File: src/rtl/cam_pkg.sv
// Shared types and constants for the synthetic camera-bus transmitter
// and the capture-side checker.
package cam_pkg;

   localparam int CAM_PIXEL_W = 12;

   typedef enum logic [1:0] {
      IDLE        = 2'd0,
      LINE_ACTIVE = 2'd1,
      LINE_BLANK  = 2'd2,
      FRAME_BLANK = 2'd3
   } cam_state_t;

   typedef enum logic [1:0] {
      PAT_HRAMP   = 2'd0,
      PAT_DIAG    = 2'd1,
      PAT_CHECKER = 2'd2,
      PAT_FLAT    = 2'd3
   } cam_pattern_t;

endpackage

File: src/rtl/cam_if.sv
// Camera bus: pixel clock, 12-bit pixel and the two sync lines.
interface cam_if;
   import cam_pkg::*;

   logic                   cam_clk;
   logic [CAM_PIXEL_W-1:0] cam_pixel;
   logic                   cam_hsync;
   logic                   cam_vsync;

   modport master (output cam_clk, output cam_pixel, output cam_hsync, output cam_vsync);
   modport slave  (input  cam_clk, input  cam_pixel, input  cam_hsync, input  cam_vsync);

endinterface

File: src/rtl/cam_pattern.sv
// Test-pattern generator: pure function of position, frame number and pattern.
// Shared with the capture-side checker so both ends agree on pixel values.
module cam_pattern
   import cam_pkg::*;
(
   input  logic [CAM_PIXEL_W-1:0] x_i,
   input  logic [CAM_PIXEL_W-1:0] y_i,
   input  logic [CAM_PIXEL_W-1:0] fcnt_i,
   input  cam_pattern_t           pattern_i,
   output logic [CAM_PIXEL_W-1:0] pixel_o
);

   always_comb begin
      pixel_o = '0;
      case (pattern_i)
         PAT_HRAMP:   pixel_o = x_i;
         PAT_DIAG:    pixel_o = x_i + y_i + fcnt_i;
         PAT_CHECKER: pixel_o = (x_i[3] ^ y_i[3]) ? '1 : '0;
         PAT_FLAT:    pixel_o = 12'h800;
         default:     pixel_o = '0;
      endcase
   end

endmodule

File: src/rtl/cam_emulator.sv
// Camera-bus transmitter: free-running pixel clock plus a frame/line FSM that
// advances once per pixel period (on the clk cycle where cam_clk falls).
module cam_emulator
   import cam_pkg::*;
#(
   parameter int CLK_DIV  = 2,
   parameter int H_ACTIVE = 640,
   parameter int H_BLANK  = 32,
   parameter int V_ACTIVE = 480,
   parameter int V_BLANK  = 8
) (
   input  logic        clk,
   input  logic        rst,
   input  logic        enable,
   input  logic [1:0]  pattern_sel,
   output logic        busy,
   output logic        frame_done,
   output logic [15:0] frame_count,
   cam_if.master       cam
);

   localparam int H_TOT = H_ACTIVE + H_BLANK;
   localparam int V_TOT = V_ACTIVE + V_BLANK;
   localparam int X_W   = $clog2(H_TOT);
   localparam int Y_W   = $clog2(V_TOT);
   localparam int DIV_W = (CLK_DIV > 1) ? $clog2(CLK_DIV) : 1;

   localparam logic [DIV_W-1:0] DIV_LAST = DIV_W'(CLK_DIV - 1);
   localparam logic [X_W-1:0]   X_ALAST  = X_W'(H_ACTIVE - 1);
   localparam logic [X_W-1:0]   X_LAST   = X_W'(H_TOT - 1);
   localparam logic [Y_W-1:0]   Y_ALAST  = Y_W'(V_ACTIVE - 1);
   localparam logic [Y_W-1:0]   Y_LAST   = Y_W'(V_TOT - 1);

   function automatic logic [CAM_PIXEL_W-1:0] to_pix_w(input logic [31:0] v);
      return v[CAM_PIXEL_W-1:0];
   endfunction

   logic [DIV_W-1:0]       div_q, div_d;
   logic                   cam_clk_q, cam_clk_d;
   cam_state_t             state_q, state_d;
   logic [X_W-1:0]         x_q, x_d;
   logic [Y_W-1:0]         y_q, y_d;
   cam_pattern_t           pat_q, pat_d;
   logic [15:0]            fcnt_q, fcnt_d;
   logic                   done_q, done_d;
   logic                   busy_q, busy_d;
   logic                   hsync_q, hsync_d;
   logic                   vsync_q, vsync_d;
   logic [CAM_PIXEL_W-1:0] pixel_q, pixel_d;
   logic [CAM_PIXEL_W-1:0] pat_pix;
   logic                   tick;

   cam_pattern u_pattern (
      .x_i       (to_pix_w(32'(x_d))),
      .y_i       (to_pix_w(32'(y_d))),
      .fcnt_i    (fcnt_d[CAM_PIXEL_W-1:0]),
      .pattern_i (pat_d),
      .pixel_o   (pat_pix)
   );

   always_comb begin
      div_d     = (div_q == DIV_LAST) ? '0 : div_q + 1'b1;
      cam_clk_d = (div_q == DIV_LAST) ? ~cam_clk_q : cam_clk_q;
      tick      = cam_clk_q && (div_q == DIV_LAST);

      state_d = state_q;
      x_d     = x_q;
      y_d     = y_q;
      pat_d   = pat_q;
      fcnt_d  = fcnt_q;
      done_d  = 1'b0;

      if (tick) begin
         case (state_q)
            IDLE: begin
               if (enable) begin
                  state_d = LINE_ACTIVE;
                  x_d     = '0;
                  y_d     = '0;
                  pat_d   = cam_pattern_t'(pattern_sel);
               end
            end
            LINE_ACTIVE: begin
               x_d = x_q + 1'b1;
               if (x_q == X_ALAST) state_d = LINE_BLANK;
            end
            LINE_BLANK: begin
               if (x_q == X_LAST) begin
                  x_d     = '0;
                  y_d     = y_q + 1'b1;
                  state_d = (y_q == Y_ALAST) ? FRAME_BLANK : LINE_ACTIVE;
               end else begin
                  x_d = x_q + 1'b1;
               end
            end
            FRAME_BLANK: begin
               if (x_q != X_LAST) begin
                  x_d = x_q + 1'b1;
               end else if (y_q != Y_LAST) begin
                  x_d = '0;
                  y_d = y_q + 1'b1;
               end else begin
                  // Frame boundary: the only point where enable and pattern_sel are sampled.
                  x_d    = '0;
                  y_d    = '0;
                  done_d = 1'b1;
                  fcnt_d = fcnt_q + 16'd1;
                  if (enable) begin
                     state_d = LINE_ACTIVE;
                     pat_d   = cam_pattern_t'(pattern_sel);
                  end else begin
                     state_d = IDLE;
                  end
               end
            end
            default: state_d = IDLE;
         endcase
      end

      busy_d  = (state_d != IDLE);
      hsync_d = (state_d == LINE_ACTIVE);
      vsync_d = (state_d == LINE_ACTIVE) || (state_d == LINE_BLANK);
      pixel_d = hsync_d ? pat_pix : '0;
   end

   always_ff @(posedge clk or negedge rst) begin
      if (!rst) begin
         div_q     <= '0;
         cam_clk_q <= 1'b0;
         state_q   <= IDLE;
         x_q       <= '0;
         y_q       <= '0;
         pat_q     <= PAT_HRAMP;
         fcnt_q    <= '0;
         done_q    <= 1'b0;
         busy_q    <= 1'b0;
         hsync_q   <= 1'b0;
         vsync_q   <= 1'b0;
         pixel_q   <= '0;
      end else begin
         div_q     <= div_d;
         cam_clk_q <= cam_clk_d;
         state_q   <= state_d;
         x_q       <= x_d;
         y_q       <= y_d;
         pat_q     <= pat_d;
         fcnt_q    <= fcnt_d;
         done_q    <= done_d;
         busy_q    <= busy_d;
         hsync_q   <= hsync_d;
         vsync_q   <= vsync_d;
         pixel_q   <= pixel_d;
      end
   end

   assign busy          = busy_q;
   assign frame_done    = done_q;
   assign frame_count   = fcnt_q;
   assign cam.cam_clk   = cam_clk_q;
   assign cam.cam_pixel = pixel_q;
   assign cam.cam_hsync = hsync_q;
   assign cam.cam_vsync = vsync_q;

endmodule

File: src/flat_wrapper.sv
// flat-port wrapper written by rule: the top's interface ports become plain ports
module cam_emulator_flat import cam_pkg::*;
#(
   parameter int CLK_DIV  = 2,
   parameter int H_ACTIVE = 640,
   parameter int H_BLANK  = 32,
   parameter int V_ACTIVE = 480,
   parameter int V_BLANK  = 8
)
  (clk, rst, enable, pattern_sel, busy, frame_done, frame_count, cam_cam_clk, cam_cam_pixel, cam_cam_hsync, cam_cam_vsync);
  cam_if cam_i ();
  input  logic clk;
  input  logic rst;
  input  logic enable;
  input  logic [1:0] pattern_sel;
  output logic busy;
  output logic frame_done;
  output logic [15:0] frame_count;
  output wire logic [$bits(cam_i.cam_clk)-1:0] cam_cam_clk;
  output wire logic [$bits(cam_i.cam_pixel)-1:0] cam_cam_pixel;
  output wire logic [$bits(cam_i.cam_hsync)-1:0] cam_cam_hsync;
  output wire logic [$bits(cam_i.cam_vsync)-1:0] cam_cam_vsync;
  assign cam_cam_clk = cam_i.cam_clk;
  assign cam_cam_pixel = cam_i.cam_pixel;
  assign cam_cam_hsync = cam_i.cam_hsync;
  assign cam_cam_vsync = cam_i.cam_vsync;
  cam_emulator #(.CLK_DIV(CLK_DIV), .H_ACTIVE(H_ACTIVE), .H_BLANK(H_BLANK), .V_ACTIVE(V_ACTIVE), .V_BLANK(V_BLANK)) u_core (.clk(clk), .rst(rst), .enable(enable), .pattern_sel(pattern_sel), .busy(busy), .frame_done(frame_done), .frame_count(frame_count), .cam(cam_i));
endmodule
File: config.mk
export PLATFORM = asap7
export DESIGN_NAME = cam_emulator_flat
export DESIGN_NICKNAME = d
export VERILOG_FILES = /design/src/rtl/cam_pkg.sv /design/src/rtl/cam_if.sv /design/src/rtl/cam_pattern.sv /design/src/rtl/cam_emulator.sv /design/src/flat_wrapper.sv
export SDC_FILE = /design/constraint.sdc
export NUM_CORES = 1
export LEC_CHECK = 0
export ABC_AREA = 1
export BUFFER_PORTS_ARGS = -buffer_cell BUFx2_ASAP7_75t_R
export CAP_MARGIN = 20
export CORE_ASPECT_RATIO = 1.4
export CORE_UTILIZATION = 53
export CORNER = WC
export CTS_BUF_LIST = BUFx4_ASAP7_75t_R BUFx8_ASAP7_75t_R BUFx16f_ASAP7_75t_R
export DETAILED_ROUTE_END_ITERATION = 10
export PLACE_DENSITY = 0.7
export SLEW_MARGIN = 0
export SYNTH_ARGS = -nofsm -noshare
export SYNTH_HDL_FRONTEND = slang
export SYNTH_HIERARCHICAL = 1
export SYNTH_MINIMUM_KEEP_SIZE = 0
export SYNTH_SLANG_ARGS = --single-unit
File: constraint.sdc
# times in ps, capacitances in fF
create_clock -name clk -period 2160 [get_ports clk]
set_clock_uncertainty 15 [all_clocks]
set_input_delay 108 -clock clk [delete_from_list [all_inputs] [get_ports clk]]
set_output_delay 108 -clock clk [all_outputs]
set_load 1 [all_outputs]
File: asap7_excerpts/config.mk
# Some lines of asap7/config.mk
# The design's config.mk overrides what is set with ?=.
export DONT_USE_CELLS          = *x1p*_ASAP7* *xp*_ASAP7*
export DONT_USE_CELLS          += SDF* ICG*
export PLACE_DENSITY ?= 0.60
export MIN_ROUTING_LAYER       ?= M2
export MIN_CLK_ROUTING_LAYER   ?= M4
export MAX_ROUTING_LAYER       ?= M7
File: asap7_excerpts/tech.lef
# Some lines of asap7/lef/asap7_tech_1x_201209.lef
LAYER M1
  TYPE ROUTING ;
  DIRECTION VERTICAL ;
  PITCH 0.036 ;
  WIDTH 0.018 ;
END M1
LAYER M2
  TYPE ROUTING ;
  DIRECTION HORIZONTAL ;
  WIDTH 0.018 ;
  PITCH 0.045 0.036 ;
END M2
LAYER M3
  TYPE ROUTING ;
  DIRECTION VERTICAL ;
  PITCH 0.036 ;
  WIDTH 0.018 ;
END M3
LAYER M4
  TYPE ROUTING ;
  DIRECTION HORIZONTAL ;
  PITCH 0.048 ;
  WIDTH 0.024 ;
END M4
LAYER M5
  TYPE ROUTING ;
  DIRECTION VERTICAL ;
  PITCH 0.048 ;
  WIDTH 0.024 ;
END M5
LAYER M6
  TYPE ROUTING ;
  DIRECTION HORIZONTAL ;
  PITCH 0.064 ;
  WIDTH 0.032 ;
END M6
LAYER M7
  TYPE ROUTING ;
  DIRECTION VERTICAL ;
  PITCH 0.064 ;
  WIDTH 0.032 ;
  TYPE ROUTING ;
  DIRECTION VERTICAL ;
END M7
# Some lines of asap7/lef/asap7sc7p5t_28_R_1x_220121a.lef
SITE asap7sc7p5t
  CLASS CORE ;
  SIZE 0.054 BY 0.270 ;
END asap7sc7p5t
File: asap7_excerpts/setRC.tcl
# Some lines of asap7/setRC.tcl
# kohm/um and fF/um, for estimates until the routed wires are extracted.
set_layer_rc -layer M2 -resistance 4.62311E-02 -capacitance 1.84542E-01
set_layer_rc -layer M3 -resistance 3.63251E-02 -capacitance 1.53955E-01
set_layer_rc -layer M4 -resistance 2.03083E-02 -capacitance 1.89434E-01
set_layer_rc -layer M5 -resistance 1.93005E-02 -capacitance 1.71593E-01
set_layer_rc -layer M6 -resistance 1.18619E-02 -capacitance 1.76146E-01
set_layer_rc -layer M7 -resistance 1.25311E-02 -capacitance 1.47030E-01
set_wire_rc -signal -resistance 3.23151E-02 -capacitance 1.73323E-01
set_wire_rc -clock -resistance 5.13971E-02 -capacitance 1.44549E-01
File: asap7_excerpts/cells.lib
/* Excerpt of the cell library that the flow read, with its values unchanged. It holds, for a
   selection of cell families, the type with the most instances after synthesis (run 1). Some cells
   of the worst setup path after synthesis (run 1) are included. Some of that path's arcs have their
   delay table, with only the index points near the path's slews and loads. Further tables are
   examples, with their first few index points only. All files have the units and conditions of the
   first. Everything else is left out. */
/* asap7/lib/NLDM/asap7sc7p5t_AO_RVT_SS_nldm_211120.lib.gz */
library (asap7sc7p5t_AO_RVT_SS_nldm_211120) {
  delay_model : table_lookup;
  capacitive_load_unit (1,ff);
  leakage_power_unit : "1pW";
  time_unit : "1ps";
  voltage_unit : "1V";
  input_threshold_pct_fall : 50;
  input_threshold_pct_rise : 50;
  nom_temperature : 100;
  nom_voltage : 0.63;
  output_threshold_pct_fall : 50;
  output_threshold_pct_rise : 50;
  slew_lower_threshold_pct_fall : 10;
  slew_lower_threshold_pct_rise : 10;
  slew_upper_threshold_pct_fall : 90;
  slew_upper_threshold_pct_rise : 90;
  operating_conditions (PVT_0P63V_100C) {
    process : 1;
    temperature : 100;
    voltage : 0.63;
  }
  lu_table_template (delay_template_7x7_x1) {
    variable_1 : input_net_transition;
    variable_2 : total_output_net_capacitance;
  }
  cell (AO21x1_ASAP7_75t_R) {
    area : 0.08748;
    pin (Y) {
      direction : output;
      function : "(A1 * A2) + (B)";
      max_capacitance : 46.08;
      timing () {
        related_pin : "A1";
        timing_sense : positive_unate;
        timing_type : combinational;
        cell_fall (delay_template_7x7_x1) {
          index_1 ("10, 20");
          index_2 ("1.44, 2.88, 5.76");
          values ( \
            "35.7188, 43.6294, 58.1717", \
            "38.566, 46.5066, 61.0042" \
          );
        }
      }
    }
    pin (A1) {
      direction : input;
      capacitance : 0.514506;
    }
    pin (A2) {
      direction : input;
      capacitance : 0.528252;
    }
    pin (B) {
      direction : input;
      capacitance : 0.529141;
    }
  }
}
/* asap7/lib/NLDM/asap7sc7p5t_INVBUF_RVT_SS_nldm_220122.lib.gz */
library (asap7sc7p5t_INVBUF_RVT_SS_nldm_211120) {
  lu_table_template (delay_template_7x7_x1) {
    variable_1 : input_net_transition;
    variable_2 : total_output_net_capacitance;
  }
  cell (BUFx12f_ASAP7_75t_R) {
    area : 0.26244;
    pin (Y) {
      direction : output;
      function : "A";
      max_capacitance : 368.64;
      timing () {
        related_pin : "A";
        timing_sense : positive_unate;
        timing_type : combinational;
        cell_fall (delay_template_7x7_x1) {
          index_1 ("40, 80");
          index_2 ("5.76, 11.52, 23.04");
          values ( \
            "35.9052, 39.4659, 45.3064", \
            "45.8674, 49.6192, 55.7432" \
          );
        }
      }
    }
    pin (A) {
      direction : input;
      capacitance : 2.17579;
    }
  }
  cell (INVx1_ASAP7_75t_R) {
    area : 0.04374;
    leakage_power () {
      value : 707.158;
    }
    pin (Y) {
      direction : output;
      function : "!A";
      max_capacitance : 46.08;
      timing () {
        related_pin : "A";
        timing_sense : negative_unate;
        timing_type : combinational;
        cell_rise (delay_template_7x7_x1) {
          index_1 ("20, 40");
          index_2 ("1.44, 2.88");
          values ( \
            "20.0288, 29.3156", \
            "26.8262, 36.9058" \
          );
        }
      }
    }
    pin (A) {
      direction : input;
      capacitance : 0.578766;
    }
  }
}
/* asap7/lib/NLDM/asap7sc7p5t_OA_RVT_SS_nldm_211120.lib.gz */
library (asap7sc7p5t_OA_RVT_SS_nldm_211120) {
  lu_table_template (delay_template_7x7_x1) {
    variable_1 : input_net_transition;
    variable_2 : total_output_net_capacitance;
  }
  cell (OAI21x1_ASAP7_75t_R) {
    area : 0.11664;
    pin (Y) {
      direction : output;
      function : "(!A1 * !A2) + (!B)";
      max_capacitance : 46.08;
      timing () {
        related_pin : "A2";
        timing_sense : negative_unate;
        timing_type : combinational;
        cell_rise (delay_template_7x7_x1) {
          index_1 ("20, 40, 80");
          index_2 ("1.44, 2.88");
          values ( \
            "23.5581, 32.7193", \
            "28.2691, 37.8724", \
            "35.1494, 46.5346" \
          );
        }
      }
    }
    pin (A1) {
      direction : input;
      capacitance : 1.02824;
    }
    pin (A2) {
      direction : input;
      capacitance : 0.874367;
    }
    pin (B) {
      direction : input;
      capacitance : 1.16756;
    }
  }
}
/* asap7/lib/NLDM/asap7sc7p5t_SEQ_RVT_SS_nldm_220123.lib */
library (asap7sc7p5t_SEQ_RVT_SS_nldm_220123) {
  power_lut_template (passive_power_template_7x1) {
    variable_1 : input_transition_time;
  }
  cell (DFFASRHQNx1_ASAP7_75t_R) {
    area : 0.37908;
    leakage_power () {
      value : 4004.39;
    }
    pin (QN) {
      direction : output;
      function : "IQN";
      max_capacitance : 46.08;
    }
    pin (CLK) {
      direction : input;
      capacitance : 0.433982;
      internal_power () {
        when : "(!D * !RESETN * !SETN * !QN)";
        rise_power (passive_power_template_7x1) {
          index_1 ("5, 10");
          values ( \
            "0.212268, 0.210696" \
          );
        }
      }
    }
    pin (D) {
      direction : input;
      capacitance : 0.527811;
    }
    pin (RESETN) {
      direction : input;
      capacitance : 0.704025;
    }
    pin (SETN) {
      direction : input;
      capacitance : 1.02641;
    }
    ff (IQN,IQNN) {
      clear : "!SETN";
      clocked_on : "CLK";
      next_state : "!D";
      preset : "!RESETN";
    }
  }
}
/* asap7/lib/NLDM/asap7sc7p5t_SIMPLE_RVT_SS_nldm_211120.lib.gz */
library (asap7sc7p5t_SIMPLE_RVT_SS_nldm_211120) {
  lu_table_template (delay_template_7x7_x1) {
    variable_1 : input_net_transition;
    variable_2 : total_output_net_capacitance;
  }
  cell (AND2x2_ASAP7_75t_R) {
    area : 0.08748;
    pin (Y) {
      direction : output;
      function : "(A * B)";
      max_capacitance : 92.16;
      timing () {
        related_pin : "A";
        timing_sense : positive_unate;
        timing_type : combinational;
        cell_fall (delay_template_7x7_x1) {
          index_1 ("20, 40, 80");
          index_2 ("1.44, 2.88");
          values ( \
            "34.9035, 39.6551", \
            "42.3114, 47.0452", \
            "54.4402, 59.4088" \
          );
        }
      }
    }
    pin (A) {
      direction : input;
      capacitance : 0.447496;
    }
    pin (B) {
      direction : input;
      capacitance : 0.490388;
    }
  }
  cell (NAND2x1_ASAP7_75t_R) {
    area : 0.08748;
    leakage_power () {
      value : 1019.9;
    }
    pin (Y) {
      direction : output;
      function : "(!A) + (!B)";
      max_capacitance : 46.08;
    }
    pin (A) {
      direction : input;
      capacitance : 0.924899;
    }
    pin (B) {
      direction : input;
      capacitance : 0.924444;
    }
  }
  cell (NOR2x1_ASAP7_75t_R) {
    area : 0.08748;
    leakage_power () {
      value : 1352.53;
    }
    pin (Y) {
      direction : output;
      function : "(!A * !B)";
      max_capacitance : 46.08;
    }
    pin (A) {
      direction : input;
      capacitance : 0.940205;
    }
    pin (B) {
      direction : input;
      capacitance : 0.955654;
    }
  }
  cell (NOR3x2_ASAP7_75t_R) {
    area : 0.2916;
    pin (Y) {
      direction : output;
      function : "(!A * !B * !C)";
      max_capacitance : 92.16;
      timing () {
        related_pin : "A";
        timing_sense : negative_unate;
        timing_type : combinational;
        cell_fall (delay_template_7x7_x1) {
          index_1 ("40, 80");
          index_2 ("2.88, 5.76");
          values ( \
            "28.0922, 36.0358", \
            "38.1196, 48.9429" \
          );
        }
      }
    }
    pin (A) {
      direction : input;
      capacitance : 2.50344;
    }
    pin (B) {
      direction : input;
      capacitance : 2.43679;
    }
    pin (C) {
      direction : input;
      capacitance : 2.24021;
    }
  }
}
# Use of the excerpt's cells after synthesis (run 1)
[synth_cell_usage]
columns = ["cell_type", "count", "total_area_um2"]
rows = [
  ["INVx1", 112, 4.899],
  ["DFFASRHQNx1", 57, 21.608],
  ["NAND2x1", 53, 4.636],
  ["NOR2x1", 48, 4.199],
  ["OAI21x1", 28, 3.266],
  ["AND2x2", 20, 1.750],
  ["AO21x1", 19, 1.662],
  ["BUFx12f", 3, 0.787],
  ["NOR3x2", 1, 0.292],
  ["other types (27)", 192, 24.786],
  ["all cells", 533, 67.884],
]

# Worst setup path after synthesis (run 1), arc by arc
# No wires, ideal clock.
[synth_path_start]
kind = "reg-to-reg"
launch_clock_arrival_ps = 0.0
[synth_arcs]
columns = ["cell_type", "pins", "edges", "input_slew_ps", "load_fF", "cell_delay_ps"]
rows = [
  ["DFFASRHQNx1", "CLK to QN", "rise to fall", 0.0, 4.36, 112.6],
  ["AND2x2", "A to Y", "fall to fall", 73.9, 0.92, 50.8],
  ["NAND2x1", "B to Y", "fall to rise", 15.3, 2.50, 27.7],
  ["NOR3x2", "A to Y", "rise to fall", 48.1, 5.07, 36.6],
  ["BUFx12f", "A to Y", "fall to fall", 43.7, 7.44, 37.9],
  ["AO21x1", "A1 to Y", "fall to fall", 15.2, 3.03, 45.9],
  ["INVx1", "A to Y", "fall to rise", 37.3, 2.18, 31.0],
  ["AO21x1", "A1 to Y", "rise to rise", 39.8, 0.99, 34.5],
  ["AND2x2", "A to Y", "rise to rise", 21.6, 2.69, 37.7],
  ["FAx1", "A to SN", "rise to fall", 27.0, 4.22, 170.4],
  ["FAx1", "B to CON", "fall to rise", 131.1, 1.70, 79.1],
  ["INVx1", "A to Y", "rise to fall", 103.7, 2.09, 41.6],
  ["AOI21x1", "B to Y", "fall to rise", 45.0, 1.45, 31.5],
  ["OAI21x1", "A2 to Y", "rise to fall", 38.9, 2.74, 28.8],
  ["OAI21x1", "A2 to Y", "fall to rise", 43.6, 2.29, 34.7],
  ["XOR2x1", "A to Y", "rise to rise", 48.1, 0.51, 36.7],
  ["AO21x1", "A1 to Y", "rise to rise", 24.2, 0.58, 28.1],
  ["INVx1", "A to Y", "rise to fall", 18.2, 1.15, 15.0],
  ["NOR3x1", "C to Y", "fall to rise", 16.1, 0.53, 19.6],
]
[synth_capture]
arrival_time_ps = 900.4
required_time_ps = 2108.5
path_slack_ps = 1208.1

==> flow_metrics.env, run 1 <==
export IMPL_yosysWarningCount=34
export IMPL_coreArea_um2=126
export IMPL_syn2layout_area_growth_pct=12.4
export IMPL_crit_required_ps=2199
export IMPL_place_ws_ps=1084
export IMPL_die_h_um=15.4
export IMPL_tritoncts="done"
export IMPL_finalHoldViolCount=0
export IMPL_die_area_um2=178
export IMPL_hold_path_class="primary input to async pin"
export IMPL_status="finished, final reports clean"
export IMPL_rr_startpoint="u_core/div_q$_DFF_PN0_"
export IMPL_drive_gt1_frac=0.220
export IMPL_setup_viol=0
export IMPL_cp_end_kind="flop"
export IMPL_startpoint="u_core/div_q$_DFF_PN0_"
export IMPL_drtIter0Drc=134
export IMPL_synth_main_ff_cell="DFFASRHQNx1"
export IMPL_yosys_area_share_adder=0.0399
export IMPL_gp_congestion=0.592
export IMPL_synth_commonest_cells="INVx1 (112), DFFASRHQNx1 (57), NAND2x1 (53)"
export IMPL_ys_seq_elements=57
export IMPL_design_area_um2=76.3
export IMPL_rsz0062_at_grt="no"
export IMPL_ctsLongestPathBuffers=2
export IMPL_final_nets=649
export IMPL_slowest_stage="FAx1"
export IMPL_grt_use_m4=0.0183
export IMPL_r2r_end="u_core/cam.cam_pixel[7]$_DFF_PN0_"
export IMPL_grt_overflow=0
export IMPL_multi_input_area_um2=39.0
export IMPL_synth_seq_area_share=0.318
export IMPL_leakage_nw=777
export IMPL_hpwl_um=1050
export IMPL_path_cells="INVx1 > NAND2x1 > AO21x1 > NOR2x1 > INVx1 > AO22x1 > OA21x2 > FAx1 > FAx1 > INVx1 > AOI21x1 > OAI21x1 > OAI21x1 > XOR2x1 > AO21x1 > INVx1 > NOR3x1"
export IMPL_dr_pass1_iters=4
export IMPL_cts_htree_levels=3
export IMPL_fillers=728
export IMPL_place_area_um2=74.7
export IMPL_synthTopCellsByArea="DFFASRHQNx1 (32%), INVx1 (7.2%), NAND2x1 (6.8%)"
export IMPL_power_density_mw_per_mm2=1030
export IMPL_synth_xor_area_share=0.0597
export IMPL_die_x_um=11.6
export IMPL_cts_hold_buf=0
export IMPL_cap_violations=0
export IMPL_cts_clk_slew_worst_paths_ps=32
export IMPL_vias=4543
export IMPL_fp_row_count=49
export IMPL_synthCells=533
export IMPL_viasPerCell=6.18
export IMPL_ant_nets=0
export IMPL_ys_async_sr_fraction=1.00
export IMPL_cts_sinks=57
export IMPL_synth_most_common_cell="INVx1"
export IMPL_clock_latency_ps=89
export IMPL_vdd_drop_max_uv=375
export IMPL_setup_slack_ps=1079
export IMPL_crit_path_end="u_core/cam.cam_pixel[7]$_DFF_PN0_"
export IMPL_post_route_min_period_ps=1081
export IMPL_rr_worst_depth=17
export IMPL_synth_simple_area_share=0.304
export IMPL_clock_fmax_mhz=925
export IMPL_startpoint_type="flop"
export IMPL_yosysTopAreaCellShare=0.318
export IMPL_grt_use_m3=0.212
export IMPL_cpPeakStageDelay_ps=178
export IMPL_tns_ps=0
export IMPL_setup_worst_path_class="flop to flop"
export IMPL_cp_common_cell="INVx1"
export IMPL_busiest_layer="M3"
export IMPL_n_antenna_cell=0
export IMPL_register_area_um2=21.6
export IMPL_post_cts_setup_buffer_count=0
export IMPL_synth_compound_area_frac=0.172
export IMPL_r2r_slack_ps=1079
export IMPL_track_usage=0.0908
export IMPL_wire_per_inst_um=1.72
export IMPL_synth_cell_types=36
export IMPL_numCtsBuffers=9
export IMPL_period_share=0.501
export IMPL_slew_viol_final=0
export IMPL_tightest_slew_ps=228
export IMPL_wl_um=1270
export IMPL_io_buffers=37
export IMPL_clock_root_buffer="BUFx4"
export IMPL_yosys_area_top_type="DFFASRHQNx1"
export IMPL_p_total_mw=0.0784
export IMPL_crit_fanout=16
export IMPL_use_m2=0.177
export IMPL_grt_max_degree=33
export IMPL_grt_pass1_wl_um=2090
export IMPL_grt_pass1_vias=4399
export IMPL_slew_headroom=0.289
export IMPL_ios=38
export IMPL_drc=0
export IMPL_synth_comb_area_leader="simple AND/OR/NAND/NOR gates"
export IMPL_start_util=0.540
export IMPL_critPathArrivalTime_ps=1121
export IMPL_synth_cell_area_um2=67.9
export IMPL_post_cts_resize_count=0
export IMPL_syn_area_per_cell_um2=0.127
kinds of logic (layout without fill, tap and decap cells):
group	after synthesis	after routing
xor+xnor	25	25
simple gates	196	196
buf+inv	136	178
compound gates	103	103
other cells	2	64
flops	57	57
fa+ha+maj	14	14
metal layers:
metal	up-vias	wire (um)
M2	2539	402
M4	45	75
M3	197	741
M7	-	0
M1	1762	-
M6	0	0
M5	0	46
power breakdown:
part	switching (mW)	internal [mW]
combinational	0.0195	0.0140
sequential	0.00268	0.0233
clock	0.00924	0.00893
final cells by class:
cell class                 instances  area share
multi-input combinational        338       0.511
sequential                        57       0.283
inverter                         122      0.0718
timing repair buffer              40      0.0384
tap                               98      0.0374
tie                               64      0.0367
clock buffer                      11      0.0166
clock inverter                     5     0.00458
state kept, by name (all words and copies together) (netlist names):
register,count
u_core/state_q,2
u_core/cam.cam_hsync,1
u_core/x_q,10
u_core/frame_count,16
u_core/cam.cam_pixel,12
u_core/pat_q,2
u_core/cam.cam_vsync,1
u_core/div_q,1
u_core/cam.cam_clk,1
u_core/busy,1
u_core/frame_done,1
u_core/y_q,9
layout by cell type, fill, tap and decap left out, types with 14 or more instances in the layout:
cell type,synthesis,layout
INVx1,112,112
NOR3x1,20,20
AOI21x1,29,29
AND2x2,20,20
TIEHIx1,1,57
OAI21x1,28,28
AND3x1,14,14
NOR2x1,48,48
NAND2x1,53,53
XOR2x2,17,17
AO21x1,19,19
BUFx2,9,39
DFFASRHQNx1,57,57
through the flow:
| stage | hold slack, ps | util | std cells |
|---|---|---|---|
| finish | 19.2 | 0.607 | 735 |
| floorplan | 63.2 | - | 595 |
| CTS | 18.0 | 0.607 | 735 |
| detailed placement | 67.9 | 0.594 | 719 |
| global route | 16.4 | 0.607 | 735 |
| global placement | 65.9 | 0.594 | 719 |
worst min-delay path by stage:
stage,from,end,cells after the start
floorplan,u_core/div_q$_DFF_PN0_,u_core/div_q$_DFF_PN0_,0
global placement,u_core/div_q$_DFF_PN0_,u_core/div_q$_DFF_PN0_,0
detailed placement,u_core/div_q$_DFF_PN0_,u_core/div_q$_DFF_PN0_,0
CTS,rst,u_core/cam.cam_vsync$_DFF_PN0_,1
global route,rst,u_core/cam.cam_hsync$_DFF_PN0_,1
finish,rst,u_core/cam.cam_pixel[0]$_DFF_PN0_,1
critical path, delay by kind of cell, from the launching register on:
kind	cells	cell delay, ps
AND/OR/NAND/NOR	3	184
buffers and inverters	4	134
adder cells (fa/ha/maj)	2	267
flip-flops	1	102
AO/OA/AOI/OAI	7	301
XOR/XNOR	1	38
Note: power is estimated with default switching activity, not from simulation.
==> run 2: changes to the inputs <==
--- a/config.mk
+++ b/config.mk
@@ -13,7 +13,7 @@
 export CORNER = WC
 export CTS_BUF_LIST = BUFx4_ASAP7_75t_R BUFx8_ASAP7_75t_R BUFx16f_ASAP7_75t_R
 export DETAILED_ROUTE_END_ITERATION = 10
-export PLACE_DENSITY = 0.7
+export PLACE_DENSITY = 0.73
 export SLEW_MARGIN = 0
 export SYNTH_ARGS = -nofsm -noshare
 export SYNTH_HDL_FRONTEND = slang
==> constraint.sdc (replaced) <==
# times in ps, capacitances in fF
create_clock -name clk -period 969 [get_ports clk]
set_clock_uncertainty 15 [all_clocks]
set_input_delay 48.45 -clock clk [delete_from_list [all_inputs] [get_ports clk]]
set_output_delay 48.45 -clock clk [all_outputs]
set_load 1 [all_outputs]
==> flow_metrics.env, run 2 (synthesized netlist as in run 1, its figures left out) <==
export IMPL_status="finished, final reports clean"
export IMPL_gp_congestion=0.541
export IMPL_p_sw_frac=0.403
export IMPL_numCtsBuffers=9
export IMPL_cp_common_cell="INVx1"
export IMPL_tightest_slew_ps=226
export IMPL_clock_root_buffer="BUFx4"
export IMPL_vdd_drop_max_uv=816
export IMPL_clock_fmax_mhz=1080
export IMPL_wl_m3_um=779
export IMPL_period_share=0.957
export IMPL_ant_nets=0
export IMPL_slew_headroom=0.295
export IMPL_syn2layout_area_growth_pct=15.3
export IMPL_clock_latency_ps=91
export IMPL_grt_pass1_wl_um=2170
export IMPL_slew_viol_final=0
export IMPL_p_total_mw=0.178
export IMPL_ctsLongestPathBuffers=2
export IMPL_netSwitchingPower_mw=0.0716
export IMPL_post_route_min_period_ps=927
export IMPL_dr_pass1_iters=4
export IMPL_drc=0
export IMPL_rsz0062_at_grt="no"
export IMPL_cts_htree_levels=3
export IMPL_leakage_nw=818
export IMPL_min_path_cells=3
export IMPL_wl_m4_um=88
export IMPL_instances_no_fill=761
export IMPL_die_h_um=15.4
export IMPL_internal_power_mw=0.105
export IMPL_power_density_mw_per_mm2=2270
export IMPL_start_util=0.540
export IMPL_wl_m2_um=396
export IMPL_wl_um=1300
export IMPL_setup_viol=0
export IMPL_drive_gt1_frac=0.250
export IMPL_ios=38
export IMPL_top_layer_used="M5"
export IMPL_seq_power_share=0.316
export IMPL_cp_end_kind="flop"
export IMPL_fillers=727
export IMPL_slowest_stage="DFFASRHQNx1"
export IMPL_comb_power_share=0.461
export IMPL_grt_max_degree=34
export IMPL_rr_worst_depth=20
export IMPL_setup_worst_path_class="flop to flop"
export IMPL_hold_path_class="primary input to flop"
export IMPL_final_nets=675
export IMPL_grt_overflow=0
export IMPL_n_antenna_cell=0
export IMPL_track_usage=0.0944
export IMPL_vias=4668
export IMPL_critPathArrivalTime_ps=967
export IMPL_wire_per_inst_um=1.71
export IMPL_crit_required_ps=1010
export IMPL_cpPeakStageDelay_ps=129
export IMPL_fp_row_count=49
export IMPL_cts_sinks=57
export IMPL_drtIter0Drc=67
export IMPL_hold_worst_slack_ps=10.2
export IMPL_place_ws_ps=-1.83
export IMPL_cts_clk_slew_worst_paths_ps=30
export IMPL_die_x_um=11.6
export IMPL_largest_register_ffs=16
export IMPL_crit_fanout=7
export IMPL_p_clk_frac=0.224
export IMPL_tritoncts="done"
export IMPL_cap_violations=0
export IMPL_coreArea_um2=126
export IMPL_setup_slack_ps=42.1
export IMPL_finalHoldViolCount=0
export IMPL_die_area_um2=178
export IMPL_grt_pass1_vias=4600
export IMPL_hpwl_um=1080
export IMPL_dp_cells=733
export IMPL_io_buffers=37
export IMPL_viasPerCell=6.13
export IMPL_startpoint_type="flop"
export IMPL_path_cells="AND2x2 > AO21x1 > NOR2x1 > INVx1 > BUFx2 > AO32x1 > INVx1 > FAx1 > INVx1 > NOR2x1 > INVx1 > FAx1 > INVx1 > AOI21x1 > OAI21x1 > OAI21x1 > XOR2x1 > AO21x1 > INVx1 > NOR3x1"
export IMPL_final_common_cell="INVx1"
export IMPL_mostFrequentLayoutCells="INVx1 (112), BUFx2 (61), DFFASRHQNx1 (57), TIEHIx1 (57), NAND2x1 (53)"
[run 2: final timing paths]
| check | from | slack (ps) | end |
|---|---|---|---|
| setup / recovery | u_core/state_q[1]$_DFF_PN0_ | 42 | u_core/cam.cam_pixel[7]$_DFF_PN0_ |
| hold reg to reg | u_core/div_q$_DFF_PN0_ | 68 | u_core/div_q$_DFF_PN0_ |
| setup reg to reg | u_core/state_q[1]$_DFF_PN0_ | 42 | u_core/cam.cam_pixel[7]$_DFF_PN0_ |
| max in group asynchronous | rst | 853 | u_core/cam.cam_pixel[10]$_DFF_PN0_ |
| min in group asynchronous | rst | 12 | u_core/y_q[4]$_DFF_PN0_ |
| hold / removal | pattern_sel[0] | 10 | u_core/pat_q[0]$_DFF_PN0_ |
[run 2: metal layers]
layer | track usage | vias up
M2 | 0.181 | 2592
M4 | 0.0181 | 38
M5 | 0.0282 | 0
M6 | 0 | 0
M1 | - | 1813
M3 | 0.225 | 225
M7 | 0 | -
[run 2: layout make-up]
cell class	instances	area (um^2)	share of cell area
timing repair buffer	66	4.91	0.0628
inverter	122	5.48	0.0701
tie	64	2.80	0.0358
clock inverter	5	0.365	0.00466
multi-input combinational	338	39.0	0.499
tap	98	2.86	0.0365
sequential	57	21.6	0.276
clock buffer	11	1.20	0.0153
[run 2: what timing repair did]
action | in CTS | in global routing
endpoints found under the setup margin | 3 | 6
gates resized for setup | 0 | 2
setup buffers | 1 | 7
pin swaps | 3 | 2
hold buffers | 4 | 0
hold endpoints to repair | 26 | 0
[run 2: through the flow]
stage | util | setup TNS, ps | area, um^2
after CTS | 0.618 | 0 | 77.7
after global routing | 0.622 | 0 | 78.3
after floorplan | - | 0 | 70.6
after detailed placement | 0.602 | -4.22 | 75.7
after global placement | 0.602 | 0 | 75.7
final | 0.622 | 0 | 78.3
[run 2: critical path: cells and delay by family (launching register included)]
| kind | cells | cell delay, ps |
|---|---|---|
| AO/OA/AOI/OAI | 6 | 237 |
| buffers and inverters | 7 | 203 |
| adder cells (fa/ha/maj) | 2 | 134 |
| flip-flops | 1 | 129 |
| XOR/XNOR | 1 | 37 |
| AND/OR/NAND/NOR | 4 | 133 |
[run 2: power by group through the flow]
stage	clock [mW]	sequential, mW	combinational [mW]
after global placement	0	0.0577	0.0773
after detailed placement	0	0.0579	0.0779
after floorplan	0	0.0582	0.0640
final	0.0398	0.0561	0.0819
after CTS	0.0397	0.0567	0.0788
after global routing	0.0417	0.0565	0.0865
==> run 3: changes to the inputs <==
--- a/config.mk
+++ b/config.mk
@@ -8,12 +8,14 @@
 export ABC_AREA = 1
 export BUFFER_PORTS_ARGS = -buffer_cell BUFx2_ASAP7_75t_R
 export CAP_MARGIN = 20
+export CELL_PAD_IN_SITES_DETAIL_PLACEMENT = 0
+export CELL_PAD_IN_SITES_GLOBAL_PLACEMENT = 1
 export CORE_ASPECT_RATIO = 1.4
-export CORE_UTILIZATION = 53
+export CORE_UTILIZATION = 44
 export CORNER = WC
 export CTS_BUF_LIST = BUFx4_ASAP7_75t_R BUFx8_ASAP7_75t_R BUFx16f_ASAP7_75t_R
 export DETAILED_ROUTE_END_ITERATION = 10
-export PLACE_DENSITY = 0.73
+export PLACE_DENSITY = 0.76
 export SLEW_MARGIN = 0
 export SYNTH_ARGS = -nofsm -noshare
 export SYNTH_HDL_FRONTEND = slang
==> flow_metrics.env, run 3 (synthesized netlist as in run 1, its figures left out) <==
export IMPL_final_util=0.516
export IMPL_vdd_drop_max_uv=708
export IMPL_slew_viol_final=0
export IMPL_grt_pass1_wl_um=2210
export IMPL_clock_root_buffer="BUFx4"
export IMPL_crit_fanout=7
export IMPL_hold_worst_slack_ps=9.51
export IMPL_rsz0062_at_grt="yes"
export IMPL_track_usage=0.0851
export IMPL_dr_pass1_iters=4
export IMPL_numCtsBuffers=9
export IMPL_slew_headroom=0.340
export IMPL_cp_end_kind="flop"
export IMPL_holdPathEnd="u_core/pat_q[0]$_DFF_PN0_"
export IMPL_vias=4621
export IMPL_worstHoldStart="pattern_sel[0]"
export IMPL_post_route_min_period_ps=941
export IMPL_instances_no_fill=769
export IMPL_drtIter0Drc=115
export IMPL_final_common_cell="INVx1"
export IMPL_ios=38
export IMPL_cts_htree_levels=3
export IMPL_crit_required_ps=1011
export IMPL_period_share=0.971
export IMPL_n_antenna_cell=0
export IMPL_ant_nets=0
export IMPL_io_buffers=37
export IMPL_critPathArrivalTime_ps=983
export IMPL_rr_startpoint="u_core/x_q[1]$_DFF_PN0_"
export IMPL_r2r_end="u_core/cam.cam_pixel[7]$_DFF_PN0_"
export IMPL_largest_register_ffs=16
export IMPL_die_h_um=16.7
export IMPL_die_x_um=12.5
export IMPL_clock_fmax_mhz=1060
export IMPL_power_density_mw_per_mm2=2280
export IMPL_cts_sinks=57
export IMPL_start_util=0.447
export IMPL_drive_gt1_frac=0.250
export IMPL_die_area_um2=209
export IMPL_status="finished, final reports clean"
export IMPL_syn2layout_area_growth_pct=15.6
export IMPL_grt_max_degree=31
export IMPL_mostFrequentLayoutCells="INVx1 (111), BUFx2 (63), DFFASRHQNx1 (57), TIEHIx1 (57), NAND2x1 (53)"
export IMPL_viasPerCell=6.01
export IMPL_tightest_slew_ps=211
export IMPL_hold_path_class="primary input to flop"
export IMPL_grt_overflow=0
export IMPL_setup_viol=0
export IMPL_ctsLongestPathBuffers=2
export IMPL_gp_congestion=0.590
export IMPL_r2r_slack_ps=28
export IMPL_busiest_layer="M3"
export IMPL_dp_cells=745
export IMPL_finalHoldViolCount=0
export IMPL_tritoncts="done"
export IMPL_grt_use_m4=0.0141
export IMPL_wl_um=1400
export IMPL_drc=0
export IMPL_coreArea_um2=152
export IMPL_clock_latency_ps=90
export IMPL_tns_ps=0
export IMPL_setup_worst_path_class="flop to flop"
export IMPL_startpoint_type="flop"
export IMPL_cap_violations=0
export IMPL_rr_worst_depth=17
export IMPL_hpwl_um=1160
export IMPL_grt_use_m3=0.202
export IMPL_grt_pass1_vias=4476
export IMPL_cts_clk_slew_worst_paths_ps=30
export IMPL_final_nets=674
export IMPL_use_m2=0.163
export IMPL_min_path_cells=3
export IMPL_wire_per_inst_um=1.81
export IMPL_leakage_nw=818
export IMPL_fp_row_count=54
[run 3: how the worst max path moves through the flow]
stage                                  from                                 end  slack [ps]  cells past startpoint
CTS                 u_core/x_q[1]$_DFF_PN0_  u_core/cam.cam_pixel[11]$_DFF_PN0_           3                     21
finish              u_core/x_q[1]$_DFF_PN0_   u_core/cam.cam_pixel[7]$_DFF_PN0_          28                     17
global route        u_core/x_q[1]$_DFF_PN0_  u_core/cam.cam_pixel[11]$_DFF_PN0_         -10                     22
global placement    u_core/x_q[1]$_DFF_PN0_  u_core/cam.cam_pixel[11]$_DFF_PN0_          18                     21
detailed placement  u_core/x_q[1]$_DFF_PN0_  u_core/cam.cam_pixel[11]$_DFF_PN0_           6                     21
floorplan           u_core/x_q[6]$_DFF_PN0_   u_core/cam.cam_pixel[7]$_DFF_PN0_          17                     18
[run 3: final cells by class]
type,count,area [um^2]
clock buffers,12,1.44
clock inverters,3,0.175
fillers,878,73.5
inverters,122,5.50
multi-input cells,338,39.0
flip-flops and latches,57,21.6
well taps,108,3.15
tie cells,64,2.80
repair buffers,65,4.77
[run 3: timing repair]
action	CTS	global route
gates resized for setup	0	1
endpoints found under the hold margin	32	0
hold buffers	4	0
setup endpoints to repair	0	7
setup buffers	0	5
[run 3: stage by stage]
step / setup WS, ps / power, mW / area, um^2
after floorplan: 17.1 / 0.122 / 70.6
after global placement: 18.1 / 0.137 / 76.2
after detailed placement: 5.81 / 0.138 / 76.2
after CTS: 2.96 / 0.179 / 78.1
after global routing: -10.2 / 0.187 / 78.5
final: 28.1 / 0.179 / 78.5
[run 3: where the power goes]
| part | switching [mW] | leakage (nW) | internal [mW] |
|---|---|---|---|
| Clock | 0.0199 | 26.9 | 0.0217 |
| Sequential | 0.00515 | 121 | 0.0519 |
| Combinational | 0.0463 | 670 | 0.0335 |
| Total | 0.0713 | 818 | 0.107 |
[run 3: worst max-delay path, stage by stage, from the launching register on]
cell and delay, ps:
DFFASRHQNx1 118, NOR2x2 39, NAND2x2 29, NOR3x2 40
AO21x1 59, NOR2x1 41, AO21x1 40, AND2x2 37
FAx1 153, FAx1 85, INVx1 45, AOI21x1 33
OAI21x1 31, OAI21x1 37, XOR2x1 38, AO21x1 30
INVx1 16, NOR3x1 20
[run 3: routing by layer]
metal,routed length (um),up-vias
M1,-,1809
M4,68,50
M6,0,0
M5,52,0
M2,443,2613
M3,830,149
M7,0,-
